The PDK used here is IHP SG13G2 with a modified .lib file: the timing, capacitance and power values were changed, while the .lef, .gds and wire RC files are unchanged. All results below are for the modified .lib, and differ from what the original PDK gives.

## config.mk

```make
export PLATFORM = ihp-sg13g2
export DESIGN_NAME = rs_alu
export DESIGN_NICKNAME = d
export VERILOG_FILES = /design/src/rtl/rs_alu_pkg.sv /design/src/rtl/rs_oldest_select.sv /design/src/rtl/rs_alu.sv
export SDC_FILE = /design/constraint.sdc
export NUM_CORES = 2
export LEC_CHECK = 0
export ABC_CLOCK_PERIOD_IN_PS = 37200
export BUFFER_PORTS_ARGS = -buffer_cell sg13g2_buf_4
export CORE_ASPECT_RATIO = 2
export CORE_UTILIZATION = 56
export DETAILED_ROUTE_END_ITERATION = 8
export GPL_TIMING_DRIVEN = 0
export LIB_FILES = /design/modified/sg13g2_stdcell_typ_1p20V_25C.lib
export PLACE_DENSITY = 0.83
export RECOVER_POWER = 100
export REMOVE_ABC_BUFFERS = 1
export SYNTH_ARGS = -nofsm -noshare
export SYNTH_HDL_FRONTEND = slang
export SYNTH_SLANG_ARGS = --single-unit
```

## constraint.sdc

```tcl
create_clock -name clock -period 37.2 [get_ports clock]
set_input_delay 9.3 -clock clock [delete_from_list [all_inputs] [get_ports clock]]
set_output_delay 9.3 -clock clock [all_outputs]
set_load 0.005 [all_outputs]
```

## src/rtl/rs_alu_pkg.sv

```systemverilog
// Shared types and constants for the ALU reservation station.
// Defines the decoded-instruction packet carried from issue to execute.
package rs_alu_pkg;

    localparam int XLEN        = 32;
    localparam int ROB_TAG_LEN = 5;
    localparam int RS_SIZE_DEF = 8;
    localparam int AGE_W_DEF   = 4;

    typedef enum logic [3:0] {
        ALU_ADD = 4'd0,
        ALU_SUB = 4'd1,
        ALU_AND = 4'd2,
        ALU_OR  = 4'd3,
        ALU_XOR = 4'd4,
        ALU_SLT = 4'd5,
        ALU_SLL = 4'd6,
        ALU_SRL = 4'd7
    } alu_func_t;

    typedef struct packed {
        logic [XLEN-1:0] pc;
        logic [XLEN-1:0] rs1_value;
        logic [XLEN-1:0] rs2_value;
        alu_func_t       alu_func;
        logic [4:0]      dest_reg_idx;
        logic            cond_branch;
        logic            uncond_branch;
    } id_ex_packet_t;

    // Tag 0 means "value already present" and must never match a broadcast.
    function automatic logic tag_hit(input logic                   cdb_valid,
                                     input logic [ROB_TAG_LEN-1:0] cdb_tag,
                                     input logic [ROB_TAG_LEN-1:0] tag);
        return cdb_valid && (tag != {ROB_TAG_LEN{1'b0}}) && (tag == cdb_tag);
    endfunction

endpackage

```

## src/rtl/rs_oldest_select.sv

```systemverilog
// Picks the oldest ready entry using wrap-aware age comparison.
// Equal ages resolve to the lowest index; outputs a one-hot grant and its index.
module rs_oldest_select #(
    parameter int N     = 8,
    parameter int AGE_W = 4
) (
    input  logic [N-1:0]            i_ready,
    input  logic [N-1:0][AGE_W-1:0] i_age,
    output logic [N-1:0]            o_grant,
    output logic [$clog2(N)-1:0]    o_idx,
    output logic                    o_valid
);

    logic             w_win;
    logic [AGE_W-1:0] w_diff;

    // Entry i wins when no other ready entry is older, or equally old at a lower index.
    always_comb begin
        o_grant = '0;
        w_win   = 1'b0;
        w_diff  = '0;
        for (int i = 0; i < N; i++) begin
            w_win = i_ready[i];
            for (int j = 0; j < N; j++) begin
                w_diff = i_age[j] - i_age[i];
                if ((j != i) && i_ready[j]) begin
                    if (w_diff[AGE_W-1]) begin
                        w_win = 1'b0;
                    end else if ((w_diff == '0) && (j < i)) begin
                        w_win = 1'b0;
                    end else begin
                        w_win = w_win;
                    end
                end else begin
                    w_win = w_win;
                end
            end
            o_grant[i] = w_win;
        end
    end

    // Encode the grant; lowest set bit keeps the index well defined.
    always_comb begin
        o_idx   = '0;
        o_valid = |o_grant;
        for (int i = N - 1; i >= 0; i--) begin
            if (o_grant[i]) begin
                o_idx = ($clog2(N))'(i);
            end else begin
                o_idx = o_idx;
            end
        end
    end

endmodule

```

## src/rtl/rs_alu.sv

```systemverilog
// Reservation station for ALU/branch ops: allocates, wakes operands from the CDB,
// and issues the oldest fully-ready entry to the ALU each cycle.
module rs_alu
    import rs_alu_pkg::*;
#(
    parameter int RS_SIZE = RS_SIZE_DEF,
    parameter int AGE_W   = AGE_W_DEF
) (
    input  logic                       clock,
    input  logic                       reset,
    input  logic                       alloc_en,
    input  id_ex_packet_t              id_packet_in,
    input  logic [ROB_TAG_LEN-1:0]     rs1_rob_tag,
    input  logic [ROB_TAG_LEN-1:0]     rs2_rob_tag,
    input  logic [ROB_TAG_LEN-1:0]     dest_rob_tag,
    input  logic                       cdb_valid,
    input  logic [ROB_TAG_LEN-1:0]     cdb_tag,
    input  logic [XLEN-1:0]            cdb_value,
    input  logic                       squash,
    input  logic                       fu_ready,
    output logic                       issue_valid,
    output id_ex_packet_t              issue_packet,
    output logic [ROB_TAG_LEN-1:0]     issue_rob_tag,
    output logic                       full,
    output logic [$clog2(RS_SIZE):0]   free_count
);

    localparam int IDX_W = $clog2(RS_SIZE);
    localparam int CNT_W = IDX_W + 1;

    typedef struct packed {
        logic                   valid;
        id_ex_packet_t          packet;
        logic [ROB_TAG_LEN-1:0] rs1_tag;
        logic [ROB_TAG_LEN-1:0] rs2_tag;
        logic [ROB_TAG_LEN-1:0] dest_tag;
        logic [AGE_W-1:0]       age;
    } rs_entry_t;

    rs_entry_t                    r_entries [RS_SIZE];
    logic [AGE_W-1:0]             r_age_cnt;

    logic [RS_SIZE-1:0]           w_ready;
    logic [RS_SIZE-1:0][AGE_W-1:0] w_ages;
    logic [RS_SIZE-1:0]           w_grant;
    logic [IDX_W-1:0]             w_sel_idx;
    logic                         w_sel_valid;
    logic [IDX_W-1:0]             w_free_idx;
    logic [CNT_W-1:0]             w_free_cnt;
    logic                         w_full;
    logic                         w_alloc_fire;
    logic                         w_issue_fire;
    logic                         w_rs1_byp;
    logic                         w_rs2_byp;
    id_ex_packet_t                w_alloc_pkt;

    // Ready vector and ages feed the age-ordered selector.
    always_comb begin
        for (int i = 0; i < RS_SIZE; i++) begin
            w_ready[i] = r_entries[i].valid &&
                         (r_entries[i].rs1_tag == {ROB_TAG_LEN{1'b0}}) &&
                         (r_entries[i].rs2_tag == {ROB_TAG_LEN{1'b0}});
            w_ages[i]  = r_entries[i].age;
        end
    end

    rs_oldest_select #(.N(RS_SIZE), .AGE_W(AGE_W)) u_select (
        .i_ready (w_ready),
        .i_age   (w_ages),
        .o_grant (w_grant),
        .o_idx   (w_sel_idx),
        .o_valid (w_sel_valid)
    );

    // Lowest free slot and free-entry count, both from registered valid bits only.
    always_comb begin
        w_free_idx = '0;
        w_free_cnt = '0;
        for (int i = RS_SIZE - 1; i >= 0; i--) begin
            if (!r_entries[i].valid) begin
                w_free_idx = IDX_W'(i);
                w_free_cnt = w_free_cnt + CNT_W'(1);
            end else begin
                w_free_idx = w_free_idx;
            end
        end
    end

    assign w_full       = (w_free_cnt == '0);
    assign w_alloc_fire = alloc_en && !w_full;
    assign w_issue_fire = w_sel_valid && fu_ready;
    assign w_rs1_byp    = tag_hit(cdb_valid, cdb_tag, rs1_rob_tag);
    assign w_rs2_byp    = tag_hit(cdb_valid, cdb_tag, rs2_rob_tag);

    // Incoming packet with any same-cycle CDB result folded in.
    always_comb begin
        w_alloc_pkt = id_packet_in;
        if (w_rs1_byp) begin
            w_alloc_pkt.rs1_value = cdb_value;
        end else begin
            w_alloc_pkt.rs1_value = id_packet_in.rs1_value;
        end
        if (w_rs2_byp) begin
            w_alloc_pkt.rs2_value = cdb_value;
        end else begin
            w_alloc_pkt.rs2_value = id_packet_in.rs2_value;
        end
    end

    // Entry storage: squash beats wakeup/alloc; issued slot frees, alloc fills a free slot.
    always_ff @(posedge clock or posedge reset) begin
        if (reset) begin
            for (int i = 0; i < RS_SIZE; i++) begin
                r_entries[i] <= '0;
            end
            r_age_cnt <= '0;
        end else if (squash) begin
            for (int i = 0; i < RS_SIZE; i++) begin
                r_entries[i].valid <= 1'b0;
            end
            r_age_cnt <= '0;
        end else begin
            for (int i = 0; i < RS_SIZE; i++) begin
                if (r_entries[i].valid && tag_hit(cdb_valid, cdb_tag, r_entries[i].rs1_tag)) begin
                    r_entries[i].packet.rs1_value <= cdb_value;
                    r_entries[i].rs1_tag          <= '0;
                end
                if (r_entries[i].valid && tag_hit(cdb_valid, cdb_tag, r_entries[i].rs2_tag)) begin
                    r_entries[i].packet.rs2_value <= cdb_value;
                    r_entries[i].rs2_tag          <= '0;
                end
            end
            if (w_issue_fire) begin
                r_entries[w_sel_idx].valid <= 1'b0;
            end
            if (w_alloc_fire) begin
                r_entries[w_free_idx].valid    <= 1'b1;
                r_entries[w_free_idx].packet   <= w_alloc_pkt;
                r_entries[w_free_idx].rs1_tag  <= w_rs1_byp ? {ROB_TAG_LEN{1'b0}} : rs1_rob_tag;
                r_entries[w_free_idx].rs2_tag  <= w_rs2_byp ? {ROB_TAG_LEN{1'b0}} : rs2_rob_tag;
                r_entries[w_free_idx].dest_tag <= dest_rob_tag;
                r_entries[w_free_idx].age      <= r_age_cnt;
                r_age_cnt                      <= r_age_cnt + AGE_W'(1);
            end
        end
    end

    assign issue_valid   = w_sel_valid;
    assign issue_packet  = w_sel_valid ? r_entries[w_sel_idx].packet   : '0;
    assign issue_rob_tag = w_sel_valid ? r_entries[w_sel_idx].dest_tag : '0;
    assign full          = w_full;
    assign free_count    = w_free_cnt;

endmodule

```

## ihp-sg13g2_excerpts/config.mk

```make
# Excerpt of ihp-sg13g2/config.mk
# The design's config.mk overrides what is set with ?=.
export DONT_USE_CELLS += \
sg13g2_lgcp_1 \
sg13g2_sighold \
sg13g2_slgcp_1 \
sg13g2_dfrbp_2
export IO_PLACER_V ?= Metal2
export IO_PLACER_H ?= Metal3
export MIN_ROUTING_LAYER    ?= Metal2
export MAX_ROUTING_LAYER    ?= Metal5
```

## ihp-sg13g2_excerpts/tech.lef

```lef
# Excerpt of ihp-sg13g2/lef/sg13g2_tech.lef
LAYER Metal2
  TYPE ROUTING ;
  DIRECTION VERTICAL ;
  PITCH 0.48 ;
  WIDTH 0.20 ;
END Metal2
LAYER Metal3
  TYPE ROUTING ;
  DIRECTION HORIZONTAL ;
  PITCH 0.42 ;
  WIDTH 0.20 ;
END Metal3
LAYER Metal4
  TYPE ROUTING ;
  DIRECTION VERTICAL ;
  PITCH 0.48 ;
  WIDTH 0.20 ;
END Metal4
LAYER Metal5
  TYPE ROUTING ;
  DIRECTION HORIZONTAL ;
  PITCH 0.42 ;
  WIDTH 0.20 ;
END Metal5
# Excerpt of ihp-sg13g2/lef/sg13g2_stdcell.lef
SITE CoreSite
  CLASS CORE ;
  SIZE 0.48 BY 3.78 ;
END CoreSite
```

## ihp-sg13g2_excerpts/setRC.tcl

```tcl
# Excerpt of ihp-sg13g2/setRC.tcl
# kohm/um and pF/um, for estimates until the routed wires are extracted.
set_layer_rc -layer Metal2 -resistance 2.53519E-03 -capacitance 1.69121E-04
set_layer_rc -layer Metal3 -resistance 1.54329E-03 -capacitance 1.82832E-04
set_layer_rc -layer Metal4 -resistance 6.31424E-04 -capacitance 1.66454E-04
set_layer_rc -layer Metal5 -resistance 6.84051E-04 -capacitance 8.57431E-05
set_wire_rc -signal -resistance 2.07259E-03 -capacitance 1.73072E-04
set_wire_rc -clock -resistance 2.48603E-03 -capacitance 1.44812E-04
```

## ihp-sg13g2_excerpts/modified/cells.lib

```liberty
/* modified .lib: these are not the original PDK's values */
/* An excerpt, not the whole library; the values are the modified ones that the flow read. It holds,
   for a selection of cell families, the type with the most total area after synthesis. Some cells
   of the worst setup path after synthesis are included. Delay tables are given for some arcs of
   that path, cut to the rows and columns near its slews and loads. Further tables are examples,
   with their first few index points only. Everything else is left out. */
/* /design/modified/sg13g2_stdcell_typ_1p20V_25C.lib (modified) */
library (sg13g2_stdcell_typ_1p20V_25C) {
  delay_model : table_lookup;
  capacitive_load_unit (1,pf);
  leakage_power_unit : "1pW";
  time_unit : "1ns";
  voltage_unit : "1V";
  input_threshold_pct_fall : 50;
  input_threshold_pct_rise : 50;
  nom_voltage : 1.2;
  output_threshold_pct_fall : 50;
  output_threshold_pct_rise : 50;
  slew_lower_threshold_pct_fall : 20;
  slew_lower_threshold_pct_rise : 20;
  slew_upper_threshold_pct_fall : 80;
  slew_upper_threshold_pct_rise : 80;
  power_lut_template (POWER_7x7ds1) {
    variable_1 : input_transition_time;
    variable_2 : total_output_net_capacitance;
  }
  lu_table_template (TIMING_DELAY_7x7ds1) {
    variable_1 : input_net_transition;
    variable_2 : total_output_net_capacitance;
  }
  power_lut_template (passive_POWER_7x1ds1) {
    variable_1 : input_transition_time;
  }
  cell (sg13g2_a21oi_2) {
    area : 14.5152;
    pin (Y) {
      direction : "output";
      function : "!((A1*A2)+B1)";
      timing () {
        related_pin : "A1";
        timing_sense : negative_unate;
        timing_type : combinational;
        cell_fall (TIMING_DELAY_7x7ds1) {
          index_1 ("0.0186, 0.0966");
          index_2 ("0.001, 0.0468");
          values ( \
            "0.0415087, 0.153673", \
            "0.0732825, 0.202009" \
          );
        }
      }
    }
    pin (A1) {
      direction : "input";
      capacitance : 0.00767321;
    }
    pin (A2) {
      direction : "input";
      capacitance : 0.00802597;
    }
    pin (B1) {
      direction : "input";
      capacitance : 0.00744495;
    }
  }
  cell (sg13g2_a22oi_1) {
    area : 10.8486;
    cell_leakage_power : 113.869;
    pin (Y) {
      direction : "output";
      function : "!((A1*A2)+(B1*B2))";
    }
    pin (A1) {
      direction : "input";
      capacitance : 0.00409677;
    }
    pin (A2) {
      direction : "input";
      capacitance : 0.00408631;
    }
    pin (B1) {
      direction : "input";
      capacitance : 0.00400999;
    }
    pin (B2) {
      direction : "input";
      capacitance : 0.00398031;
    }
  }
  cell (sg13g2_and4_1) {
    area : 14.5152;
    cell_leakage_power : 113.932;
    pin (X) {
      direction : "output";
      function : "(A*B*C*D)";
      timing () {
        related_pin : "A";
        timing_sense : positive_unate;
        timing_type : combinational;
        cell_rise (TIMING_DELAY_7x7ds1) {
          index_1 ("0.0186, 0.0966, 0.174");
          index_2 ("0.001, 0.0234, 0.039");
          values ( \
            "0.126299, 0.218282, 0.268862", \
            "0.159685, 0.252428, 0.302919", \
            "0.186952, 0.280713, 0.33154" \
          );
        }
      }
    }
    pin (A) {
      direction : "input";
      capacitance : 0.0031281;
    }
    pin (B) {
      direction : "input";
      capacitance : 0.00329444;
    }
    pin (C) {
      direction : "input";
      capacitance : 0.00328837;
    }
    pin (D) {
      direction : "input";
      capacitance : 0.00329888;
    }
  }
  cell (sg13g2_buf_1) {
    area : 7.2576;
    cell_leakage_power : 91.5631;
    pin (X) {
      direction : "output";
      function : "A";
    }
    pin (A) {
      direction : "input";
      capacitance : 0.00312348;
    }
  }
  cell (sg13g2_buf_8) {
    area : 23.5872;
    pin (X) {
      direction : "output";
      function : "A";
      timing () {
        related_pin : "A";
        timing_sense : positive_unate;
        timing_type : combinational;
        cell_rise (TIMING_DELAY_7x7ds1) {
          index_1 ("0.0186, 0.0966, 0.174");
          index_2 ("0.001, 0.1872");
          values ( \
            "0.0564291, 0.129998", \
            "0.0946153, 0.169372", \
            "0.119459, 0.196199" \
          );
        }
      }
    }
    pin (A) {
      direction : "input";
      capacitance : 0.0118208;
    }
  }
  cell (sg13g2_dfrbpq_1) {
    area : 48.9888;
    cell_leakage_power : 530.937;
    pin (Q) {
      direction : "output";
      function : "IQ";
      timing () {
        related_pin : "CLK";
        timing_sense : non_unate;
        timing_type : rising_edge;
        cell_rise (TIMING_DELAY_7x7ds1) {
          index_1 ("0.0186, 0.0966");
          index_2 ("0.0234, 0.039");
          values ( \
            "0.203832, 0.243682", \
            "0.238926, 0.278883" \
          );
        }
      }
    }
    pin (CLK) {
      direction : "input";
      capacitance : 0.0034344;
      internal_power () {
        rise_power (passive_POWER_7x1ds1) {
          index_1 ("0.0186, 0.0966");
          values ( \
            "0.0175644, 0.0169502" \
          );
        }
      }
    }
    pin (D) {
      direction : "input";
      capacitance : 0.00176033;
    }
    pin (RESET_B) {
      direction : "input";
      capacitance : 0.00630746;
    }
    ff (IQ,IQN) {
      clear : "RESET_B'";
      clocked_on : "CLK";
      next_state : "D";
    }
  }
  cell (sg13g2_inv_1) {
    area : 5.4432;
    cell_leakage_power : 52.2927;
    pin (Y) {
      direction : "output";
      function : "!(A)";
      timing () {
        related_pin : "A";
        timing_sense : negative_unate;
        timing_type : combinational;
        cell_rise (TIMING_DELAY_7x7ds1) {
          index_1 ("0.0186, 0.0966");
          index_2 ("0.001, 0.0234");
          values ( \
            "0.0302301, 0.124798", \
            "0.0585551, 0.187247" \
          );
        }
      }
    }
    pin (A) {
      direction : "input";
      capacitance : 0.00367034;
    }
  }
  cell (sg13g2_mux2_1) {
    area : 18.144;
    cell_leakage_power : 258.656;
    pin (X) {
      direction : "output";
      function : "(!S*A0)+(S*A1)";
      internal_power () {
        related_pin : "S";
        rise_power (POWER_7x7ds1) {
          index_1 ("0.0186, 0.0966, 0.174");
          index_2 ("0.001, 0.0234");
          values ( \
            "0.0137967, 0.0143752", \
            "0.0136579, 0.014207", \
            "0.0136104, 0.014052" \
          );
        }
      }
    }
    pin (A0) {
      direction : "input";
      capacitance : 0.00275274;
    }
    pin (A1) {
      direction : "input";
      capacitance : 0.00285576;
    }
    pin (S) {
      direction : "input";
      capacitance : 0.00499981;
    }
  }
  cell (sg13g2_mux2_2) {
    area : 19.9584;
    pin (X) {
      direction : "output";
      function : "(!S*A0)+(S*A1)";
      timing () {
        related_pin : "A0";
        timing_sense : positive_unate;
        timing_type : combinational;
        cell_rise (TIMING_DELAY_7x7ds1) {
          index_1 ("0.0186, 0.0966");
          index_2 ("0.001, 0.0468, 0.078");
          values ( \
            "0.0891113, 0.166084, 0.209854", \
            "0.126412, 0.203828, 0.247526" \
          );
        }
      }
    }
    pin (A0) {
      direction : "input";
      capacitance : 0.00274436;
    }
    pin (A1) {
      direction : "input";
      capacitance : 0.00284652;
    }
    pin (S) {
      direction : "input";
      capacitance : 0.00499176;
    }
  }
  cell (sg13g2_nand2_1) {
    area : 7.2576;
    cell_leakage_power : 82.0581;
    pin (Y) {
      direction : "output";
      function : "!(A*B)";
    }
    pin (A) {
      direction : "input";
      capacitance : 0.00320338;
    }
    pin (B) {
      direction : "input";
      capacitance : 0.00330571;
    }
  }
  cell (sg13g2_nand4_1) {
    area : 10.8864;
    pin (Y) {
      direction : "output";
      function : "!(A*B*C*D)";
      timing () {
        related_pin : "B";
        timing_sense : negative_unate;
        timing_type : combinational;
        cell_rise (TIMING_DELAY_7x7ds1) {
          index_1 ("0.0966, 0.174");
          index_2 ("0.001, 0.0234");
          values ( \
            "0.0616836, 0.142317", \
            "0.0780978, 0.17868" \
          );
        }
      }
    }
    pin (A) {
      direction : "input";
      capacitance : 0.00318684;
    }
    pin (B) {
      direction : "input";
      capacitance : 0.00334148;
    }
    pin (C) {
      direction : "input";
      capacitance : 0.00336227;
    }
    pin (D) {
      direction : "input";
      capacitance : 0.00332927;
    }
  }
  cell (sg13g2_nor2_1) {
    area : 7.2576;
    cell_leakage_power : 53.071;
    pin (Y) {
      direction : "output";
      function : "!(A+B)";
      internal_power () {
        related_pin : "B";
        rise_power (POWER_7x7ds1) {
          index_1 ("0.0186, 0.0966");
          index_2 ("0.001, 0.0234");
          values ( \
            "0.00223291, 0.00265055", \
            "0.00214952, 0.00239736" \
          );
        }
      }
    }
    pin (A) {
      direction : "input";
      capacitance : 0.00437858;
    }
    pin (B) {
      direction : "input";
      capacitance : 0.00420345;
    }
  }
  cell (sg13g2_nor4_2) {
    area : 21.7728;
    pin (Y) {
      direction : "output";
      function : "!(A+B+C+D)";
      timing () {
        related_pin : "B";
        timing_sense : negative_unate;
        timing_type : combinational;
        cell_rise (TIMING_DELAY_7x7ds1) {
          index_1 ("0.0186, 0.0966");
          index_2 ("0.001, 0.0468, 0.078");
          values ( \
            "0.0829936, 0.297343, 0.441264", \
            "0.102782, 0.318168, 0.462377" \
          );
        }
      }
    }
    pin (A) {
      direction : "input";
      capacitance : 0.00829279;
    }
    pin (B) {
      direction : "input";
      capacitance : 0.00823271;
    }
    pin (C) {
      direction : "input";
      capacitance : 0.00816777;
    }
    pin (D) {
      direction : "input";
      capacitance : 0.00796892;
    }
  }
  cell (sg13g2_o21ai_1) {
    area : 9.072;
    cell_leakage_power : 127.906;
    pin (Y) {
      direction : "output";
      function : "!((A1+A2)*B1)";
      timing () {
        related_pin : "A1";
        timing_sense : negative_unate;
        timing_type : combinational;
        cell_rise (TIMING_DELAY_7x7ds1) {
          index_1 ("0.0186, 0.0966");
          index_2 ("0.001, 0.0234, 0.039");
          values ( \
            "0.0668415, 0.223627, 0.330984", \
            "0.0953483, 0.256032, 0.363672" \
          );
        }
      }
    }
    pin (A1) {
      direction : "input";
      capacitance : 0.00374242;
    }
    pin (A2) {
      direction : "input";
      capacitance : 0.00370807;
    }
    pin (B1) {
      direction : "input";
      capacitance : 0.00356269;
    }
  }
  cell (sg13g2_or2_1) {
    area : 9.072;
    cell_leakage_power : 83.8734;
    pin (X) {
      direction : "output";
      function : "(A+B)";
      timing () {
        related_pin : "B";
        timing_sense : positive_unate;
        timing_type : combinational;
        cell_rise (TIMING_DELAY_7x7ds1) {
          index_1 ("0.174, 0.3294, 0.6408");
          index_2 ("0.001, 0.0234, 0.039");
          values ( \
            "0.157378, 0.255439, 0.318671", \
            "0.200636, 0.303763, 0.366683", \
            "0.259646, 0.374153, 0.436562" \
          );
        }
      }
    }
    pin (A) {
      direction : "input";
      capacitance : 0.00249344;
    }
    pin (B) {
      direction : "input";
      capacitance : 0.00232009;
    }
  }
  cell (sg13g2_xnor2_1) {
    area : 14.5152;
    cell_leakage_power : 99.3312;
    pin (Y) {
      direction : "output";
      function : "!(A^B)";
      timing () {
        related_pin : "A";
        timing_sense : non_unate;
        timing_type : combinational;
        cell_rise (TIMING_DELAY_7x7ds1) {
          index_1 ("0.0186, 0.0966, 0.174");
          index_2 ("0.001, 0.0234, 0.039");
          values ( \
            "0.0630995, 0.216241, 0.320563", \
            "0.0950478, 0.253556, 0.3583", \
            "0.114895, 0.285786, 0.391434" \
          );
        }
      }
    }
    pin (A) {
      direction : "input";
      capacitance : 0.00618397;
    }
    pin (B) {
      direction : "input";
      capacitance : 0.00559714;
    }
  }
}
```

# results with the modified .lib
* After elaboration in Yosys (flattened, before gate mapping) *
Index checks and enable logic that the tools add are counted.

operators by class
  equal/unequal tests = 18
  add/subtract/negate cells = 64
  multiplexer cells = 271
  shift-type cells = 0
  div/mod/pow operators = 0
  bitwise operators = 2
  magnitude comparators = 4
  reductions and logical operators = 138
  $mul = 0

operator list
  cell                   number
  $bwmux W1016           7
  $mux W1016             3
  $demux W127 S3         7
  $mux W32               34
  $bmux W127 S3          1
  $mux W126              3
  $mux W127              2
  $sub A4 B4 Y4          56
  $mux W5                35
  $mux W1                149
  $logic_not A4 Y1       29
  $mux W107              1
  $eq A5 B5 Y1           18
  $reduce_bool A5 Y1     18
  $logic_not A5 Y1       16
  $logic_and A1 B1 Y1    72
  $mux W3                16
  $mux W4                10
  $add A4 B1 Y4 const B  8
  $mux W19               1
  $mux W14               1
  $mux W9                1
  $ge A4 B4 Y1 const B   2
  $lt A4 B1 Y1 const B   2
  other kinds (4)        5

storage, ports and cells
  register bits after elaboration = 1020
  bits in writable memories = 0
  bits in latches = 0
  memories = 0
  input port bits = 165
  memory bits (read-only) = 0

* Logic depth before layout (Yosys ltp) *
  depth in word-level cells = 48
  gate-level depth with buffers = 16

* By module *
A second synthesis with hierarchy kept.

unflattened totals
  cells, all modules = 5726
  area, all modules = 107340.5 um2

by module, submodules not included
  module            seq. area each (um2)  cells an instance  instances  area each (um2)
  rs_alu            49968.6               4977               1          99551.7
  rs_oldest_select  0.0                   749                1          7788.8

* Worst setup path after synthesis *
Ideal clock, no wire load.

  path type = register to output
  start point = register r_entries[765] (netlist name)
  end point = output port issue_packet[0] (netlist name)
  required time = 27.900 ns
  buffers on the path = 4
  cell stages (with the launch flop) = 15
  data arrival time = 1.954 ns
  slack = 25.946 ns
  path through = dfrbpq_1 buf_16 xnor2_1 or2_1 mux2_2 a21oi_2 nor4_2 nand4_1 nand4_1 buf_8 buf_16 buf_16 mux2_2 a22oi_1 nand2_1

RTL lines
  element          RTL line      source
  start, declared  rs_alu.sv:40  rs_entry_t r_entries [RS_SIZE];
  end, declared    rs_alu.sv:22  output id_ex_packet_t issue_packet,

* The excerpt's cells in the synthesized netlist *
cells by type
  library cell      number  area (um2)
  dfrbpq_1          1020    49968.6
  mux2_1            798     14478.9
  nor2_1            775     5624.6
  a22oi_1           507     5500.2
  o21ai_1           482     4372.7
  nand2_1           506     3672.3
  buf_1             375     2721.6
  buf_8             65      1533.2
  xnor2_1           100     1451.5
  mux2_2            72      1437.0
  inv_1             199     1083.2
  nand4_1           37      402.8
  and4_1            9       130.6
  nor4_2            6       130.6
  or2_1             14      127.0
  a21oi_2           4       58.1
  other types (24)  1236    13286.9
  total             6205    105979.9

* Slew, load and delay along the worst setup path after synthesis *
Ideal clock, no wire load.

launch
  path type = register to output
  launch clock arrival = 0.0000 ns

arcs
  library cell  arc     edges       input transition (ns)  load (pF)  arc delay (ns)
  dfrbpq_1      CLK->Q  rise->rise  0.0000                 0.0239     0.1968
  buf_16        A->X    rise->rise  0.0968                 0.0466     0.1039
  xnor2_1       A->Y    rise->rise  0.0292                 0.0202     0.1993
  or2_1         B->X    rise->rise  0.2252                 0.0028     0.1796
  mux2_2        A0->X   rise->rise  0.0442                 0.0076     0.1125
  a21oi_2       A1->Y   rise->fall  0.0384                 0.0107     0.0742
  nor4_2        B->Y    fall->rise  0.0811                 0.0035     0.1104
  nand4_1       D->Y    rise->fall  0.0786                 0.0067     0.1535
  nand4_1       B->Y    fall->rise  0.1220                 0.0120     0.1100
  buf_8         A->X    rise->rise  0.0966                 0.1303     0.1465
  buf_16        A->X    rise->rise  0.0793                 0.2392     0.1344
  buf_16        A->X    rise->rise  0.0746                 0.0504     0.0938
  mux2_2        S->X    rise->fall  0.0292                 0.0040     0.1680
  a22oi_1       A2->Y   fall->rise  0.0378                 0.0034     0.0956
  nand2_1       B->Y    rise->fall  0.0823                 0.0050     0.0758

at the end point
  data arrival time = 1.9542 ns
  required time = 27.9000 ns
  slack = 25.9458 ns

# results with the modified .lib
==> results summary <==
The fraction of layout cells with a size suffix above 1 is 6.340%. Counting every sink on the clock net gives 1020. The synthesized netlist contains 40 unique library cells. The checks that failed: fanout limit. The proportion of synthesized chip area in sequential cells came out at 47.15%. The combinational share of power came out at 7.2%.

The number of buffers created by CTS came out at 177. The class of the tightest hold or removal check is reg2reg. The number of antenna violations at the first check in global routing came out at 8.

The count of unresolved DRC violations after routing came out at 0. The final setup skew came out at 0.02697 ns. The flow ran to the end, but the final reports show violations. The placed standard-cell area came out at 0.1088 mm².

Setup violations remaining at the end of the flow were counted as 0. The count of final hold-check violations came out at 0. The standard-cell row count is 162. The clock root buffer is sg13g2_buf_16.

The via density per instance came out at 7.968. The switching power summed over all nets is 0.6152 mW. The number of search-and-repair iterations in the first detailed-routing pass came out at 5.

The effective utilization at floorplan came out at 56.35%. The post-synthesis cell area is 0.1060 mm². Data on the critical path is required at its endpoint by 27.90 ns.

The top-level port count is 283. The worst setup path is of the reg2out kind. The total count of max-transition violations in the final report came out at 0. The relative contribution of sequential cells to total power came out at 61.3%. The worst slew margin relative to its limit is 62.42%.

After clock tree synthesis, the clock-pin slew on the worst setup and hold paths is 0.03 ns. Of all nets on the critical path, the largest fanout is 8. The sum of net half-perimeters after detailed placement came out at 231600 µm. The full die area came out at 0.2228 mm². The area of combinational cells with multiple inputs is 0.04660 mm². For the worst-skew pair, the clock arrives at the later sink with an insertion delay of 0.48 ns.

The total vias in the final route came out at 55.07k. The register area is 0.04997 mm². The worst supply voltage drop on vdd is 614.7 µV. The final cell area excluding filler cells came out at 0.1168 mm².

The count of yosys warnings during synthesis is 1. Dividing the detail-routed wire length by the instance count gives 45.10 µm. Cells fill 62.10% of the core in the end. The global-route Metal4 utilization is 6.256%. The most used flip-flop cell after synthesis is sg13g2_dfrbpq_1. The global placer's final weighted congestion is 0.5644. The worst setup path is captured at an output pin. The maximum number of buffers from clock root to sink came out at 4. The clock network is responsible for 31.5% of the overall power. The cell area power density is 35.91 mW/mm². The number of buffers inserted for hold repair after clock tree synthesis is 0.

The core outline area came out at 0.1881 mm². The total of buffers placed on input and output ports is 282. The worst hold slack came out at 0.2732 ns. The minimum clock period is 14.65 ns. During tapcell insertion the tool placed 0 well taps. The global-route congestion overflow total is 0. The global-route wire length before repair came out at 441200 µm. The share of total power consumed by net switching came out at 14.67%. The internal power component is 3.575 mW. Timing would allow up to 0.06826 GHz. The total of fill cells in the finished design is 8860.

The number of global-route vias before repair came out at 50.19k. The net count reported at finish is 7075. Setup repair after global routing left no endpoint under its margin. The overall fraction of global-route tracks in use is 17.62%. Buffers added to address setup during post-CTS repair amount to 0. The die is 342.6 µm wide. The max-fanout violation count came out at 1. The Metal3 track utilization from global routing is 24.22%.

In this run the vertical extent of the chip is 650.3 µm. The global routing stage identified its most utilized layer as Metal2. In the layout the commonest cells are 1020 x sg13g2_dfrbpq_1, 970 x sg13g2_buf_1, 798 x sg13g2_mux2_1, 776 x sg13g2_nor2_1, 508 x sg13g2_nand2_1. The number of DRC violations after detailed-routing iteration 0 came out at 6467. The number of gates resized after cts came out at 0. TritonCTS built the clock tree. The Metal2 track demand over resource in global routing came out at 42.09%. The post-synthesis sequential element count is 1020. The H-tree depth came out at 5.

The critical path arrival came out at 5.35 ns. The pin slew with the least headroom to its limit is 0.9423 ns. Entering global routing, the biggest net connects 17 pins. The worst setup path is launched from a flop. The period utilization is 39.38%. The most common cell after layout, fill and taps aside is sg13g2_dfrbpq_1. The number of violations of the max-capacitance limit came out at 0. The total detailed-routing wirelength came out at 311700 µm. The area growth from synthesis to layout is 10.20%. In this run the static leakage power is 5029 nW. The mean instance size in the synthesized netlist came out at 17.08 µm².

The post-route antenna net violation count is 0. The post-synthesis instance total came out at 6205.
-- state kept, by name (all words and copies together) (netlist names) --
name / count
r_age_cnt: 4
r_entries: 1016
-- synth_stat cells, types with 18 or more instances --
master,number,area [µm²]
sg13g2_nand2_1,506,3672
sg13g2_mux2_2,72,1437
sg13g2_nand4_1,37,402.8
sg13g2_a22oi_1,507,5500
sg13g2_nor3_1,28,254.0
sg13g2_a21oi_1,468,4246
sg13g2_o21ai_1,482,4373
sg13g2_buf_4,67,972.5
sg13g2_nand3_1,22,199.6
sg13g2_dfrbpq_1,1020,49970
sg13g2_buf_1,375,2722
sg13g2_nor2_1,775,5625
sg13g2_mux2_1,798,14480
sg13g2_nand2b_1,106,961.6
sg13g2_inv_1,199,1083
sg13g2_buf_2,179,1624
sg13g2_buf_8,65,1533
sg13g2_xnor2_1,100,1452
sg13g2_buf_16,30,1361
sg13g2_nor2b_1,159,1442
sg13g2_nor4_1,34,370.1
sg13g2_a221oi_1,18,261.3
sg13g2_xor2_1,54,783.8
-- worst paths after layout --
path	startpoint	to	slack, ns	cells after the start
setup / recovery	r_entries[510]$_DFFE_PP0P_	issue_packet[28]	22.55	18
hold / removal	r_entries[307]$_DFFE_PP0N_	r_entries[307]$_DFFE_PP0N_	0.27	2
setup reg to reg	r_entries[1015]$_DFF_PP0_	r_entries[349]$_DFFE_PP0P_	32.55	18
hold reg to reg	r_entries[307]$_DFFE_PP0N_	r_entries[307]$_DFFE_PP0N_	0.27	2
max in group asynchronous	reset	r_entries[684]$_DFFE_PP0N_	25.91	9
min in group asynchronous	reset	r_entries[764]$_DFFE_PP0P_	9.83	4
-- power by group through the flow --
stage               Sequential, mW  Combinational [mW]  Clock (mW)
floorplan                     2.85               0.254           0
global placement              2.93               0.358           0
detailed placement            2.59               0.291           0
CTS                           2.57               0.296        1.31
global route                  2.58               0.317        1.35
finish                        2.57               0.300        1.32
-- area by class of cell --
type	instances	area share (%)
flip-flops and latches	1020	42.78
multi-input cells	4257	39.90
repair buffers	1242	9.406
clock buffers	177	6.873
inverters	212	1.028
clock inverters	1	0.009320
diodes	2	0.009320
-- layer usage --
metal   routed length, µm  vias to the layer above
Metal1                  -                    23600
Metal2             133600                    25990
Metal3             120500                     5166
Metal4              55400                      313
Metal5               2195                        -
-- kinds of logic (layout without fill, tap and decap cells) --
family | Yosys count | count (layout) | share of synthesized area, %
buffers and inverters | 928 | 1632 | 8.884
other | 0 | 2 | 0
xor gates and xnor gates | 154 | 154 | 2.109
DFF | 1020 | 1020 | 47.15
AOI/OAI and AO/OA | 1493 | 1493 | 13.79
muxes | 870 | 870 | 15.02
and+or+nand+nor | 1740 | 1740 | 13.05
-- critical path: stages, from the launching register on --
cell and delay (ns):
sg13g2_dfrbpq_1 0.22, sg13g2_buf_1 0.35, sg13g2_inv_8 0.10, sg13g2_buf_1 0.24, sg13g2_a221oi_1 0.32, sg13g2_nor2_1 0.08, sg13g2_xnor2_1 0.19, sg13g2_a22oi_1 0.21
sg13g2_nand4_1 0.37, sg13g2_nand4_1 0.14, sg13g2_buf_1 0.50, sg13g2_buf_1 0.38, sg13g2_buf_1 0.32, sg13g2_buf_1 0.34, sg13g2_buf_1 0.32, sg13g2_mux2_2 0.24
sg13g2_a22oi_1 0.12, sg13g2_nand2_1 0.16, sg13g2_dlygate4sd2_1 0.28
-- metrics by stage --
stage | TNS [ns] | power [mW] | cells | worst slack [ns]
3_5_place_dp | 0 | 2.879 | 6731 | 23.29
5_1_grt | 0 | 4.246 | 6911 | 22.33
6_report | 0 | 4.195 | 6911 | 22.55
3_3_place_gp | - | 3.290 | 5771 | -11.65
2_1_floorplan | -3045.06 | 3.103 | 5489 | -2.985
4_1_cts | 0 | 4.177 | 6909 | 22.75
Power figures use the tool's default switching activity.
